$ cat config.mk
export PLATFORM = asap7
export DESIGN_NAME = ysyx_23060240_seq_ctrl
export DESIGN_NICKNAME = d
export VERILOG_FILES = /design/src/rtl/ysyx_23060240_seq_ctrl_pkg.sv /design/src/rtl/ysyx_23060240_wdt.sv /design/src/rtl/ysyx_23060240_seq_ctrl.sv
export SDC_FILE = /design/constraint.sdc
export NUM_CORES = 1
export LEC_CHECK = 0
export ABC_AREA = 1
export BUFFER_PORTS_ARGS = -buffer_cell BUFx2_ASAP7_75t_R
export CAP_MARGIN = 10
export CORE_MARGIN = 1
export CORE_UTILIZATION = 40
export CORNER = BC
export DETAILED_ROUTE_END_ITERATION = 12
export GPL_TIMING_DRIVEN = 0
export PLACE_DENSITY = 0.72
export SETUP_SLACK_MARGIN = 40.0
export SLEW_MARGIN = 20
export SYNTH_ARGS = -nofsm -noshare
export SYNTH_HDL_FRONTEND = slang
export SYNTH_SLANG_ARGS = --single-unit
$ cat constraint.sdc
# times in ps, capacitances in fF
create_clock -name clk -period 310 [get_ports clk]
set_input_delay 62 -clock clk [delete_from_list [all_inputs] [get_ports clk]]
set_output_delay 62 -clock clk [all_outputs]
set_load 0.5 [all_outputs]
$ cat src/rtl/ysyx_23060240_seq_ctrl_pkg.sv
// ---------------------------------------------------------------------------
// ysyx_23060240_seq_ctrl_pkg
//   Shared definitions for the multi-cycle instruction sequencer:
//   - state_e      : sequencer phases FETCH / EXEC / MEM / HALT
//   - halt_code_e  : reason the core stopped (reported on halt_code)
//   - RESET_PC_DEFAULT, NOP_INST : reset values for pc and inst
//   - is_misaligned : jump-target alignment test used in EXEC
// ---------------------------------------------------------------------------
package ysyx_23060240_seq_ctrl_pkg;

  typedef enum logic [1:0] {
    ST_FETCH = 2'd0,
    ST_EXEC  = 2'd1,
    ST_MEM   = 2'd2,
    ST_HALT  = 2'd3
  } state_e;

  typedef enum logic [2:0] {
    HALT_RUN      = 3'd0,
    HALT_EBREAK   = 3'd1,
    HALT_BUS_ERR  = 3'd2,
    HALT_TIMEOUT  = 3'd3,
    HALT_ILLEGAL  = 3'd4,
    HALT_MISALIGN = 3'd5
  } halt_code_e;

  localparam logic [31:0] RESET_PC_DEFAULT = 32'h8000_0000;
  localparam logic [31:0] NOP_INST         = 32'h0000_0013;

  // Only word alignment is enforced; compressed instructions are not supported.
  function automatic logic is_misaligned(input logic [31:0] target);
    return target[1:0] != 2'b00;
  endfunction

endpackage

$ cat src/rtl/ysyx_23060240_wdt.sv
// ---------------------------------------------------------------------------
// ysyx_23060240_wdt
//   Handshake timeout counter for the sequencer.
//   Ports:
//     clk, rst  : clock, asynchronous active-low reset
//     clr       : synchronous clear, asserted on every sequencer state change
//     en        : count this cycle (a request is being held)
//     expire    : combinational; high in the TMO_CYC-th counted cycle
// ---------------------------------------------------------------------------
module ysyx_23060240_wdt #(
  parameter int TMO_CYC = 1024,
  parameter int TMO_W   = 11
) (
  input  logic clk,
  input  logic rst,
  input  logic clr,
  input  logic en,
  output logic expire
);

  localparam logic [TMO_W-1:0] LAST = TMO_W'(TMO_CYC - 1);

  logic [TMO_W-1:0] cnt;

  // The count is the number of cycles already spent waiting; clearing on
  // state entry means the first waiting cycle sees zero.
  always_ff @(posedge clk or negedge rst) begin
    if (!rst) begin
      cnt <= '0;
    end else if (clr) begin
      cnt <= '0;
    end else if (en) begin
      cnt <= cnt + TMO_W'(1);
    end
  end

  // Expiry is flagged during the last allowed cycle so the owner can still
  // let a same-cycle completion take priority over the timeout.
  assign expire = en && (cnt == LAST);

endmodule

$ cat src/rtl/ysyx_23060240_seq_ctrl.sv
// ---------------------------------------------------------------------------
// ysyx_23060240_seq_ctrl
//   Multi-cycle sequencer: owns pc and the instruction register, steps
//   FETCH -> EXEC -> (MEM) -> FETCH, emits the commit pulse and halts the
//   core on ebreak, bus error, illegal opcode, misaligned jump or timeout.
//   Ports:
//     clk, rst                         : clock, asynchronous active-low reset
//     fetch_req/fetch_pc               : level request to IFU, address = pc
//     fetch_done/fetch_err/inst_in     : IFU response
//     inst                             : latched instruction for IDU
//     dec_mem_rd/wr, dec_ebreak,
//     dec_illegal, jump_en, jump_pc    : decode results, valid in EXEC
//     lsu_rd_req/lsu_wr_req            : level requests to LSU
//     lsu_done/lsu_err                 : LSU response
//     commit                           : one-cycle retire strobe
//     pc, halt, halt_code, instret     : architectural status
// ---------------------------------------------------------------------------
module ysyx_23060240_seq_ctrl
  import ysyx_23060240_seq_ctrl_pkg::*;
#(
  parameter logic [31:0] RESET_PC = RESET_PC_DEFAULT,
  parameter int          TMO_CYC  = 1024,
  parameter int          TMO_W    = 11
) (
  input  logic        clk,
  input  logic        rst,
  output logic        fetch_req,
  output logic [31:0] fetch_pc,
  input  logic        fetch_done,
  input  logic        fetch_err,
  input  logic [31:0] inst_in,
  output logic [31:0] inst,
  input  logic        dec_mem_rd,
  input  logic        dec_mem_wr,
  input  logic        dec_ebreak,
  input  logic        dec_illegal,
  input  logic        jump_en,
  input  logic [31:0] jump_pc,
  output logic        lsu_rd_req,
  output logic        lsu_wr_req,
  input  logic        lsu_done,
  input  logic        lsu_err,
  output logic        commit,
  output logic [31:0] pc,
  output logic        halt,
  output logic [2:0]  halt_code,
  output logic [63:0] instret
);

  state_e     state;
  state_e     state_nxt;
  halt_code_e halt_code_q;
  halt_code_e code_nxt;
  logic       wdt_clr;
  logic       wdt_en;
  logic       wdt_expire;

  // The timeout only runs while a request is actually on the bus. Right
  // after reset the FETCH state is entered with fetch_req still low, so that
  // first cycle is neither counted nor allowed to accept a response.
  assign wdt_en  = (state == ST_FETCH && fetch_req) || (state == ST_MEM);
  assign wdt_clr = (state_nxt != state);

  ysyx_23060240_wdt #(
    .TMO_CYC (TMO_CYC),
    .TMO_W   (TMO_W)
  ) u_wdt (
    .clk    (clk),
    .rst    (rst),
    .clr    (wdt_clr),
    .en     (wdt_en),
    .expire (wdt_expire)
  );

  // Next-state and commit decision. Commit has to be combinational: in EXEC
  // the decode results depend on the freshly latched inst, and in MEM the
  // retire must line up with lsu_done so load data is written that cycle.
  always_comb begin
    state_nxt = state;
    code_nxt  = HALT_RUN;
    commit    = 1'b0;
    case (state)
      ST_FETCH: begin
        if (fetch_req) begin
          if (fetch_err) begin
            state_nxt = ST_HALT;
            code_nxt  = HALT_BUS_ERR;
          end else if (fetch_done) begin
            state_nxt = ST_EXEC;
          end else if (wdt_expire) begin
            state_nxt = ST_HALT;
            code_nxt  = HALT_TIMEOUT;
          end
        end
      end
      ST_EXEC: begin
        if (dec_illegal) begin
          state_nxt = ST_HALT;
          code_nxt  = HALT_ILLEGAL;
        end else if (dec_ebreak) begin
          state_nxt = ST_HALT;
          code_nxt  = HALT_EBREAK;
        end else if (jump_en && is_misaligned(jump_pc)) begin
          state_nxt = ST_HALT;
          code_nxt  = HALT_MISALIGN;
        end else if (dec_mem_rd || dec_mem_wr) begin
          state_nxt = ST_MEM;
        end else begin
          commit    = 1'b1;
          state_nxt = ST_FETCH;
        end
      end
      ST_MEM: begin
        if (lsu_err) begin
          state_nxt = ST_HALT;
          code_nxt  = HALT_BUS_ERR;
        end else if (lsu_done) begin
          commit    = 1'b1;
          state_nxt = ST_FETCH;
        end else if (wdt_expire) begin
          state_nxt = ST_HALT;
          code_nxt  = HALT_TIMEOUT;
        end
      end
      default: begin
        state_nxt = ST_HALT;
      end
    endcase
  end

  // Single state/datapath register block. Requests are registered from the
  // next state, so a request appears the cycle after the decision and drops
  // together with the state change. While in MEM the access direction chosen
  // at EXEC is simply held; a load wins when decode flags both.
  always_ff @(posedge clk or negedge rst) begin
    if (!rst) begin
      state       <= ST_FETCH;
      pc          <= RESET_PC;
      inst        <= NOP_INST;
      instret     <= '0;
      halt        <= 1'b0;
      halt_code_q <= HALT_RUN;
      fetch_req   <= 1'b0;
      lsu_rd_req  <= 1'b0;
      lsu_wr_req  <= 1'b0;
    end else begin
      state      <= state_nxt;
      fetch_req  <= (state_nxt == ST_FETCH);
      lsu_rd_req <= (state_nxt == ST_MEM) && ((state == ST_MEM) ? lsu_rd_req : dec_mem_rd);
      lsu_wr_req <= (state_nxt == ST_MEM) && ((state == ST_MEM) ? lsu_wr_req : !dec_mem_rd);
      if (state == ST_FETCH && state_nxt == ST_EXEC) begin
        inst <= inst_in;
      end
      if (commit) begin
        pc      <= (state == ST_EXEC && jump_en) ? jump_pc : pc + 32'd4;
        instret <= instret + 64'd1;
      end
      if (state != ST_HALT && state_nxt == ST_HALT) begin
        halt        <= 1'b1;
        halt_code_q <= code_nxt;
      end
    end
  end

  assign fetch_pc  = pc;
  assign halt_code = halt_code_q;

endmodule

==> run metrics, run 1 <==
FF+latch count, synth=148; via count=10400; Seq pwr share=37.7%; Pint=0.931 mW; GRT Residual Overflow=0; Hold Fails Final Rpt=0; die width=20.7 µm; reg2reg setup slack=43 ps; core footprint=348 µm²; Min Clock Period, post-route=270 ps; Area Overhead vs Synth=26.4%; router iterations before antenna repair=4; DR WL M3=1550 µm; Fmax achieved=3700 MHz; Synth cell types=39; wire length per cell=1.98 µm; worst path arrival time=208 ps; main flop type after synthesis=DFFASRHQNx1; Final Cell Area=178 µm²; worst setup path startpoint=state[0]; CTS sink cnt=148; clock latency on the worst-skew pair=65 ps; synthesized netlist cell count=1056; Critical Path RT=248 ps; total CTS buffers=17; Slew headroom=73.6%; Post-Syn Area per Cell=0.133 µm²; pin count of the biggest net entering global routing=45; vias per cell=6.39; Sw Share=31.1%; top cell type by total area after synthesis=DFFASRHQNx1; Post-Syn Area=140 µm²; top-area cell type share of the netlist area=40.0%; most frequent cell after synthesis=INVx1; CTS H-tree depth=4; wl on M2=1180 µm; Initial Utilization=40.3%; startpoint types=flop; DR iter-0 viols=155; drt drc=0; critical path start-end classification=flop to output pin; DRT antenna net count=0; Psw=0.420 mW; Synth async-reset ratio=100%; fin util=51.0%; worst ir drop on vdd=5.47 mV; Area contributors post-synth=DFFASRHQNx1, XOR2x2, OAI21x1; vias in the first global route=10000; Clk pwr share=54.9%; CTS root buffer=BUFx4; M4 routed wirelength=382 µm; gr usage total=9.08%; final slew viol count=0; layout cell share with drive strength beyond 1=32.7%; # IOs=243; Leakage Power=99.6 nW; Worst Skew=4.65 ps; sequential share of the synthesized area=40.0%; clock slew at reported path FFs=14 ps; port bufs=242; synth warn=1; Area after DPL=169 µm²; unrepaired setup endpoints after global routing=true; CTS tree=done; routability cong.=0.566; worst-margin pin slew=84.5 ps; CP max FO=2; max-cap violation count=0; Setup violations, final=0; die area=430 µm²; top post-synthesis cells by count=INVx1, DFFASRHQNx1, NOR2x1; Hold Buf Count CTS=0; # rows=69; Hold/Removal Path Class=primary input to asynchronous set/reset pin; die height=20.7 µm; first-pass GRT wire length=5030 µm; final wirelength=3230 µm; run status=finished clean; HPWL after detailed placement=2590 µm; pwr dens=7610 nW/µm²; final setup TNS=0 ps; Final nets=1550; Combinational Power Share=7.4%; number of diodes=0; Crit. End Element=output pin; RR Startpoint=state[0]; clock tree buffer depth=2; period utilisation layout=87.2%
[final cells by class]
cell class	count	area, µm²
Fill cell	1810	171
Inverter	223	9.90
Tie cell	148	6.47
Buffer	59	5.19
Sequential cell	148	56.1
Clock buffer	19	3.83
Tap cell	138	4.02
Clock inverter	13	2.99
Multi-Input combinational cell	625	69.6
Timing Repair Buffer	253	19.4
[cells by family after synthesis]
| group | after synthesis | synth area share, % |
|---|---|---|
| other | 1 | 0.0312 |
| AND/OR/NAND/NOR | 372 | 26.4 |
| buffers and inverters | 282 | 10.6 |
| flip-flops | 148 | 40.0 |
| XOR/XNOR | 74 | 8.45 |
| AO/OA/AOI/OAI | 179 | 14.5 |
[critical path, stage by stage (launching register included)]
cell         delay [ps]
DFFASRHQNx1          42
BUFx6f               16
INVx4                 6
NOR2x2                7
AND3x4               20
AOI21x1              15
INVx3                10
BUFx12f              14
BUFx6f               11
[registers in the layout, indices dropped and copies added, names as in the netlist]
name        cells
inst           32
fetch_pc       32
u_wdt.cnt      11
lsu_rd_req      1
fetch_req       1
lsu_wr_req      1
instret        64
halt_code       3
state           2
halt            1
[timing repair]
action | in CTS | in global routing
gates resized for setup | 9 | 1
pin swaps | 2 | 1
setup buffers | 8 | 0
setup endpoints to repair | 42 | 8
[power groups by stage]
stage,Sequential (mW),Combinational (mW),Clock [mW]
after floorplan,0.522,0.0446,0
after global placement,0.526,0.0933,0
after detailed placement,0.522,0.0994,0
after CTS,0.510,0.0998,0.749
after global routing,0.510,0.107,0.773
final,0.510,0.0997,0.742
[metal layers]
layer,share of wire (%),track usage [%]
M6,0,0
M4,12,3.48
M3,48,18.3
M2,37,20.1
M7,0,0
M5,3.4,2.51
[cell usage in the layout (no fill, tap or decap), drive strengths merged, types with 28 or more instances in the layout]
master	netlist	layout
AND3	40	40
INV	223	229
AND2	31	31
XOR2	73	73
OAI21	97	97
NAND2	95	95
BUF	59	331
TIEHI	1	148
DFFASRHQN	148	148
NOR2	128	128
AO21	28	28
[final timing paths]
check | cells past startpoint | to
setup / recovery | 8 | commit
hold / removal | 1 | instret[30]
setup reg to reg | 10 | instret[47]
hold reg to reg | 1 | halt
max in group asynchronous | 3 | inst[0]
min in group clk | 3 | inst[26]
[metrics by stage]
| stage | total power [mW] | std cells | worst slack, ps | hold slack (ps) |
|---|---|---|---|---|
| 2_1_floorplan | 0.567 | 1203 | 59.4 | 35.9 |
| 3_5_place_dp | 0.622 | 1586 | -17.0 | 37.4 |
| 5_1_grt | 1.39 | 1626 | 29.8 | 2.92 |
| 6_report | 1.35 | 1626 | 39.5 | 4.79 |
| 3_3_place_gp | 0.619 | 1583 | -32.5 | 37.2 |
| 4_1_cts | 1.36 | 1626 | 33.2 | 4.48 |
Power figures use the tool's default switching activity.
==> inputs of run 2 (changes only) <==
--- a/config.mk
+++ b/config.mk
@@ -14,7 +14,7 @@
 export DETAILED_ROUTE_END_ITERATION = 12
 export GPL_TIMING_DRIVEN = 0
 export PLACE_DENSITY = 0.72
-export SETUP_SLACK_MARGIN = 40.0
+export SETUP_SLACK_MARGIN = 5.0
 export SLEW_MARGIN = 20
 export SYNTH_ARGS = -nofsm -noshare
 export SYNTH_HDL_FRONTEND = slang
==> run 2 against run 1 <==
Net effect: count of clock-buffer cells in the layout stayed put; worst setup slack worse by 20 ps; sequential share of layout area grew 0.052 points; critical path depth decreased by 1; flip-flop and latch count is the same; critical endpoint unchanged; clock skew increased by 0.072 ps; critical path type unchanged; cell count increased by 0.12%; non-clock buffer count up 2; clock power hardly changed; cell area down 0.16%; register-to-register slack worse by 11 ps.
==> run metrics, run 2 (synthesized netlist as in run 1, its figures left out) <==
run status=finished clean; DR iter-0 viols=177; pwr dens=7620 nW/µm²; worst ir drop on vdd=5.46 mV; final slew viol count=0; router iterations before antenna repair=3; CP max FO=14; final wirelength=3200 µm; worst setup path startpoint=state[0]; CTS H-tree depth=4; crit-path most repeated cell=INVx4; vias in the first global route=10000; critical path capture point=commit; worst slack, placed=-17.0 ps; DRT antenna net count=0; critical path start-end classification=flop to output pin; via count=10400; clock tree buffer depth=2; Critical Path RT=248 ps; reg2reg setup slack=32 ps; CTS tree=done; drt drc=0; Crit. End Element=output pin; die area=430 µm²; Initial Utilization=40.3%; CTS sink cnt=148; gr usage total=9.01%; HPWL after detailed placement=2590 µm; worst-margin pin slew=86.4 ps; Setup violations, final=0; core footprint=348 µm²; worst path cell trace=BUFx6f, INVx4, NOR2x2, AND3x1, AOI21x1, INVx4, BUFx2; CP Buf/Inv Count=4; gate family responsible for the most delay along the worst path=buffers and inverters; Hold WS=4.40 ps; layout cell share with drive strength beyond 1=32.6%; Hold/Removal Path Class=primary input to asynchronous set/reset pin; CP max-delay cell=DFFASRHQNx1; clock slew at reported path FFs=13 ps; Fmax achieved=3450 MHz; Biggest register=instret; Hold Fails Final Rpt=0; fin util=50.9%; # rows=69; vias per cell=6.38; most common library cell in the layout ignoring fill and taps=BUFx2; RR Endpoint=instret[47]; Hold Buf Count CTS=0; Final nets=1552; number of diodes=0; path depth of the worst reg2reg path=10; die width=20.7 µm; first-pass GRT wire length=5010 µm; most frequent cells in the layout=BUFx2, INVx1, DFFASRHQNx1, TIEHIx1, NOR2x1; clock latency on the worst-skew pair=65 ps; Min Clock Period, post-route=290 ps; Worst Skew=4.72 ps; Worst path max stage delay=42 ps; worst path arrival time=228 ps; Levels on crit path=7; startpoint types=flop; Slew headroom=73.0%; max-cap violation count=0; period utilisation layout=93.6%; port bufs=242; pin count of the biggest net entering global routing=45; wire length per cell=1.97 µm; max reg flops=64; total CTS buffers=17; Area Overhead vs Synth=26.2%; # IOs=243; Non-Filler Instances=1628; Post-Place Cells=1586; CTS root buffer=BUFx4; Leakage Power=99.2 nW; GRT Residual Overflow=0; final setup TNS=0 ps; RR Startpoint=state[0]; routability cong.=0.566; die height=20.7 µm; unrepaired setup endpoints after global routing=false; setup ws final=19.8 ps
## run 2: worst min-delay path by stage
| stage | startpoint | end | slack [ps] | cells after the start |
|---|---|---|---|---|
| 2_1_floorplan | halt | halt | 36 | 1 |
| 3_3_place_gp | halt | halt | 37 | 1 |
| 3_5_place_dp | halt | halt | 37 | 1 |
| 4_1_cts | inst_in[12] | inst[12] | 4 | 3 |
| 5_1_grt | rst | instret[30] | 3 | 1 |
| 6_report | rst | instret[30] | 4 | 1 |
## run 2: repair_timing
item / CTS / global route
setup endpoints to repair: 1 / 1
gates resized for setup: 2 / 0
setup buffers: 3 / 8
## run 2: per-stage QoR
stage,cell area (µm²),total power [mW]
2_1_floorplan,147,0.567
3_3_place_gp,168,0.619
3_5_place_dp,169,0.622
4_1_cts,177,1.36
5_1_grt,177,1.39
6_report,177,1.35
## run 2: per-layer routing
metal / GRT usage [%] / wire, µm / up-vias
M1: - / - / 3943
M6: 0 / 0 / 0
M3: 18.2 / 1540 / 665
M7: 0 / 0 / -
M4: 3.44 / 377 / 134
M2: 20.0 / 1170 / 5640
M5: 2.51 / 108 / 0
## run 2: cell type report
class                   instances  area [µm²]
plain buffers                  58        4.93
inverters                     223        9.91
clock inverters                13        2.99
repair buffers                256        19.6
well taps                     138        4.02
clock buffers                  19        3.83
tie cells                     148        6.47
fillers                      1812         171
multi-input cells             625        69.4
flip-flops and latches        148        56.1
## run 2: report_power, final
group | internal (mW) | switching, mW | leakage [nW]
Combinational | 0.0371 | 0.0624 | 77.5
Sequential | 0.507 | 0.00240 | 16.8
Clock | 0.387 | 0.355 | 4.90
Total | 0.931 | 0.420 | 99.2
==> inputs of run 3 (changes only) <==
--- a/config.mk
+++ b/config.mk
@@ -11,6 +11,7 @@
 export CORE_MARGIN = 1
 export CORE_UTILIZATION = 40
 export CORNER = BC
+export CTS_BUF_LIST = BUFx8_ASAP7_75t_R
 export DETAILED_ROUTE_END_ITERATION = 12
 export GPL_TIMING_DRIVEN = 0
 export PLACE_DENSITY = 0.72
==> run 3 against run 2 <==
Net effect: register-to-register slack gained 4 ps; fmax is 1.9% lower; die area is the same; cell count is 0.49% lower; critical path type unchanged; largest power group unchanged.
==> run metrics, run 3 (synthesized netlist as in run 1, its figures left out) <==
worst ir drop on vdd=4.02 mV; most common library cell in the layout ignoring fill and taps=BUFx2; Initial Utilization=40.3%; Setup violations, final=0; CTS root buffer=BUFx8; DRT antenna net count=0; worst slack, placed=-17.0 ps; first-pass GRT wire length=5000 µm; total CTS buffers=17; die area=430 µm²; drt drc=0; clock slew at reported path FFs=14 ps; Pint=0.833 mW; CTS sink cnt=148; Min Clock Period, post-route=296 ps; wire length per cell=1.97 µm; Fmax achieved=3380 MHz; final slew viol count=0; Hold/Removal Path Class=primary input to asynchronous set/reset pin; Slew headroom=70.5%; Sw Share=32.8%; pin count of the biggest net entering global routing=45; worst setup path startpoint=state[0]; fin util=50.5%; routability cong.=0.566; clock tree buffer depth=2; layout cell share with drive strength beyond 1=32.2%; Hold Buf Count CTS=0; final setup TNS=0 ps; Area Overhead vs Synth=25.2%; gr usage total=8.98%; setup ws final=14.3 ps; via count=10400; Hold Fails Final Rpt=0; die width=20.7 µm; # IOs=243; Seq pwr share=41.1%; # rows=69; max-cap violation count=0; CP max FO=19; number of diodes=0; clock latency on the worst-skew pair=50 ps; RR Startpoint=state[0]; critical path start-end classification=flop to output pin; fillers=1814; path depth of the worst reg2reg path=10; reg2reg setup slack=36 ps; CTS tree=done; worst-margin pin slew=94.5 ps; worst path cell trace=BUFx6f, INVx4, NOR2x2, AND3x1, AOI21x1, INVx3, BUFx2; max reg flops=64; CP max-delay cell=DFFASRHQNx1; vias in the first global route=9990; pwr dens=7050 nW/µm²; die height=20.7 µm; GRT Residual Overflow=0; most frequent cells in the layout=BUFx2, INVx1, DFFASRHQNx1, TIEHIx1, NOR2x1; Critical Path RT=248 ps; router iterations before antenna repair=3; Leakage Power=97.3 nW; port bufs=242; CTS H-tree depth=4; final wirelength=3190 µm; Combinational Power Share=8.0%; Biggest register=instret; period utilisation layout=95.4%; Worst Skew=3.99 ps; RR Endpoint=instret[47]; core footprint=348 µm²; HPWL after detailed placement=2590 µm; Worst path max stage delay=43 ps; worst path arrival time=234 ps; Crit. End Element=output pin; Clk pwr share=50.9%; Psw=0.407 mW; startpoint types=flop; DR iter-0 viols=162; run status=finished clean; vias per cell=6.39; Final nets=1544; unrepaired setup endpoints after global routing=false
==> run 3: cell count changes in the layout (fill, tap and decap cells not counted), sizes merged <==
cell | before | now
BUF | 333 | 323
INV | 229 | 231
==> run 3: metal layers <==
metal / track usage (%) / wire length (µm) / share of wire, % / vias to the layer above
M1: - / - / - / 3927
M2: 19.9 / 1180 / 37 / 5662
M3: 18.2 / 1540 / 48 / 637
M4: 3.65 / 376 / 12 / 133
M5: 2.20 / 103 / 3.2 / 0
M6: 0 / 0 / 0 / 0
M7: 0 / 0 / 0 / -
==> run 3: area by class of cell <==
class | instances | area (µm²) | area share [%]
Buffer | 58 | 4.93 | 2.80
Clock buffer | 17 | 2.97 | 1.69
Clock inverter | 15 | 3.11 | 1.77
Inverter | 223 | 9.90 | 5.63
Multi-Input combinational cell | 625 | 69.4 | 39.5
Sequential cell | 148 | 56.1 | 31.9
Tap cell | 138 | 4.02 | 2.29
Tie cell | 148 | 6.47 | 3.68
Timing Repair Buffer | 248 | 18.9 | 10.8
==> run 3: how the worst max path moves through the flow <==
stage	to	slack (ps)
floorplan	commit	59
global placement	fetch_pc[31]	-33
detailed placement	commit	-17
CTS	commit	5
global route	commit	8
finish	commit	14
==> run 3: power groups by stage <==
| stage | clock network (mW) | logic (mW) | registers [mW] |
|---|---|---|---|
| final | 0.631 | 0.0996 | 0.509 |
| after global routing | 0.661 | 0.107 | 0.509 |
| after CTS | 0.638 | 0.0998 | 0.509 |
| after detailed placement | 0 | 0.0994 | 0.522 |
| after global placement | 0 | 0.0933 | 0.526 |
| after floorplan | 0 | 0.0446 | 0.522 |
==> run 3: timing repair <==
item,4_1_cts,5_1_grt
setup endpoints to repair,1,1
setup buffers,3,0
resized for setup,0,1
==> run 3: worst max-delay path: cells and delay by family (launching register included) <==
family                 cells  cell delay (ps)
flip-flops                 1               43
AO/OA/AOI/OAI              1               14
AND/OR/NAND/NOR            2               38
buffers and inverters      4               71
==> run 3: per-stage QoR <==
step           hold slack (ps)  std cells  instance area, µm²  total power [mW]
6_report                  18.3       1620                 176              1.24
5_1_grt                   17.7       1620                 176              1.28
4_1_cts                   18.7       1620                 176              1.25
3_5_place_dp              37.4       1586                 169             0.622
3_3_place_gp              37.2       1583                 168             0.619
2_1_floorplan             35.9       1203                 147             0.567
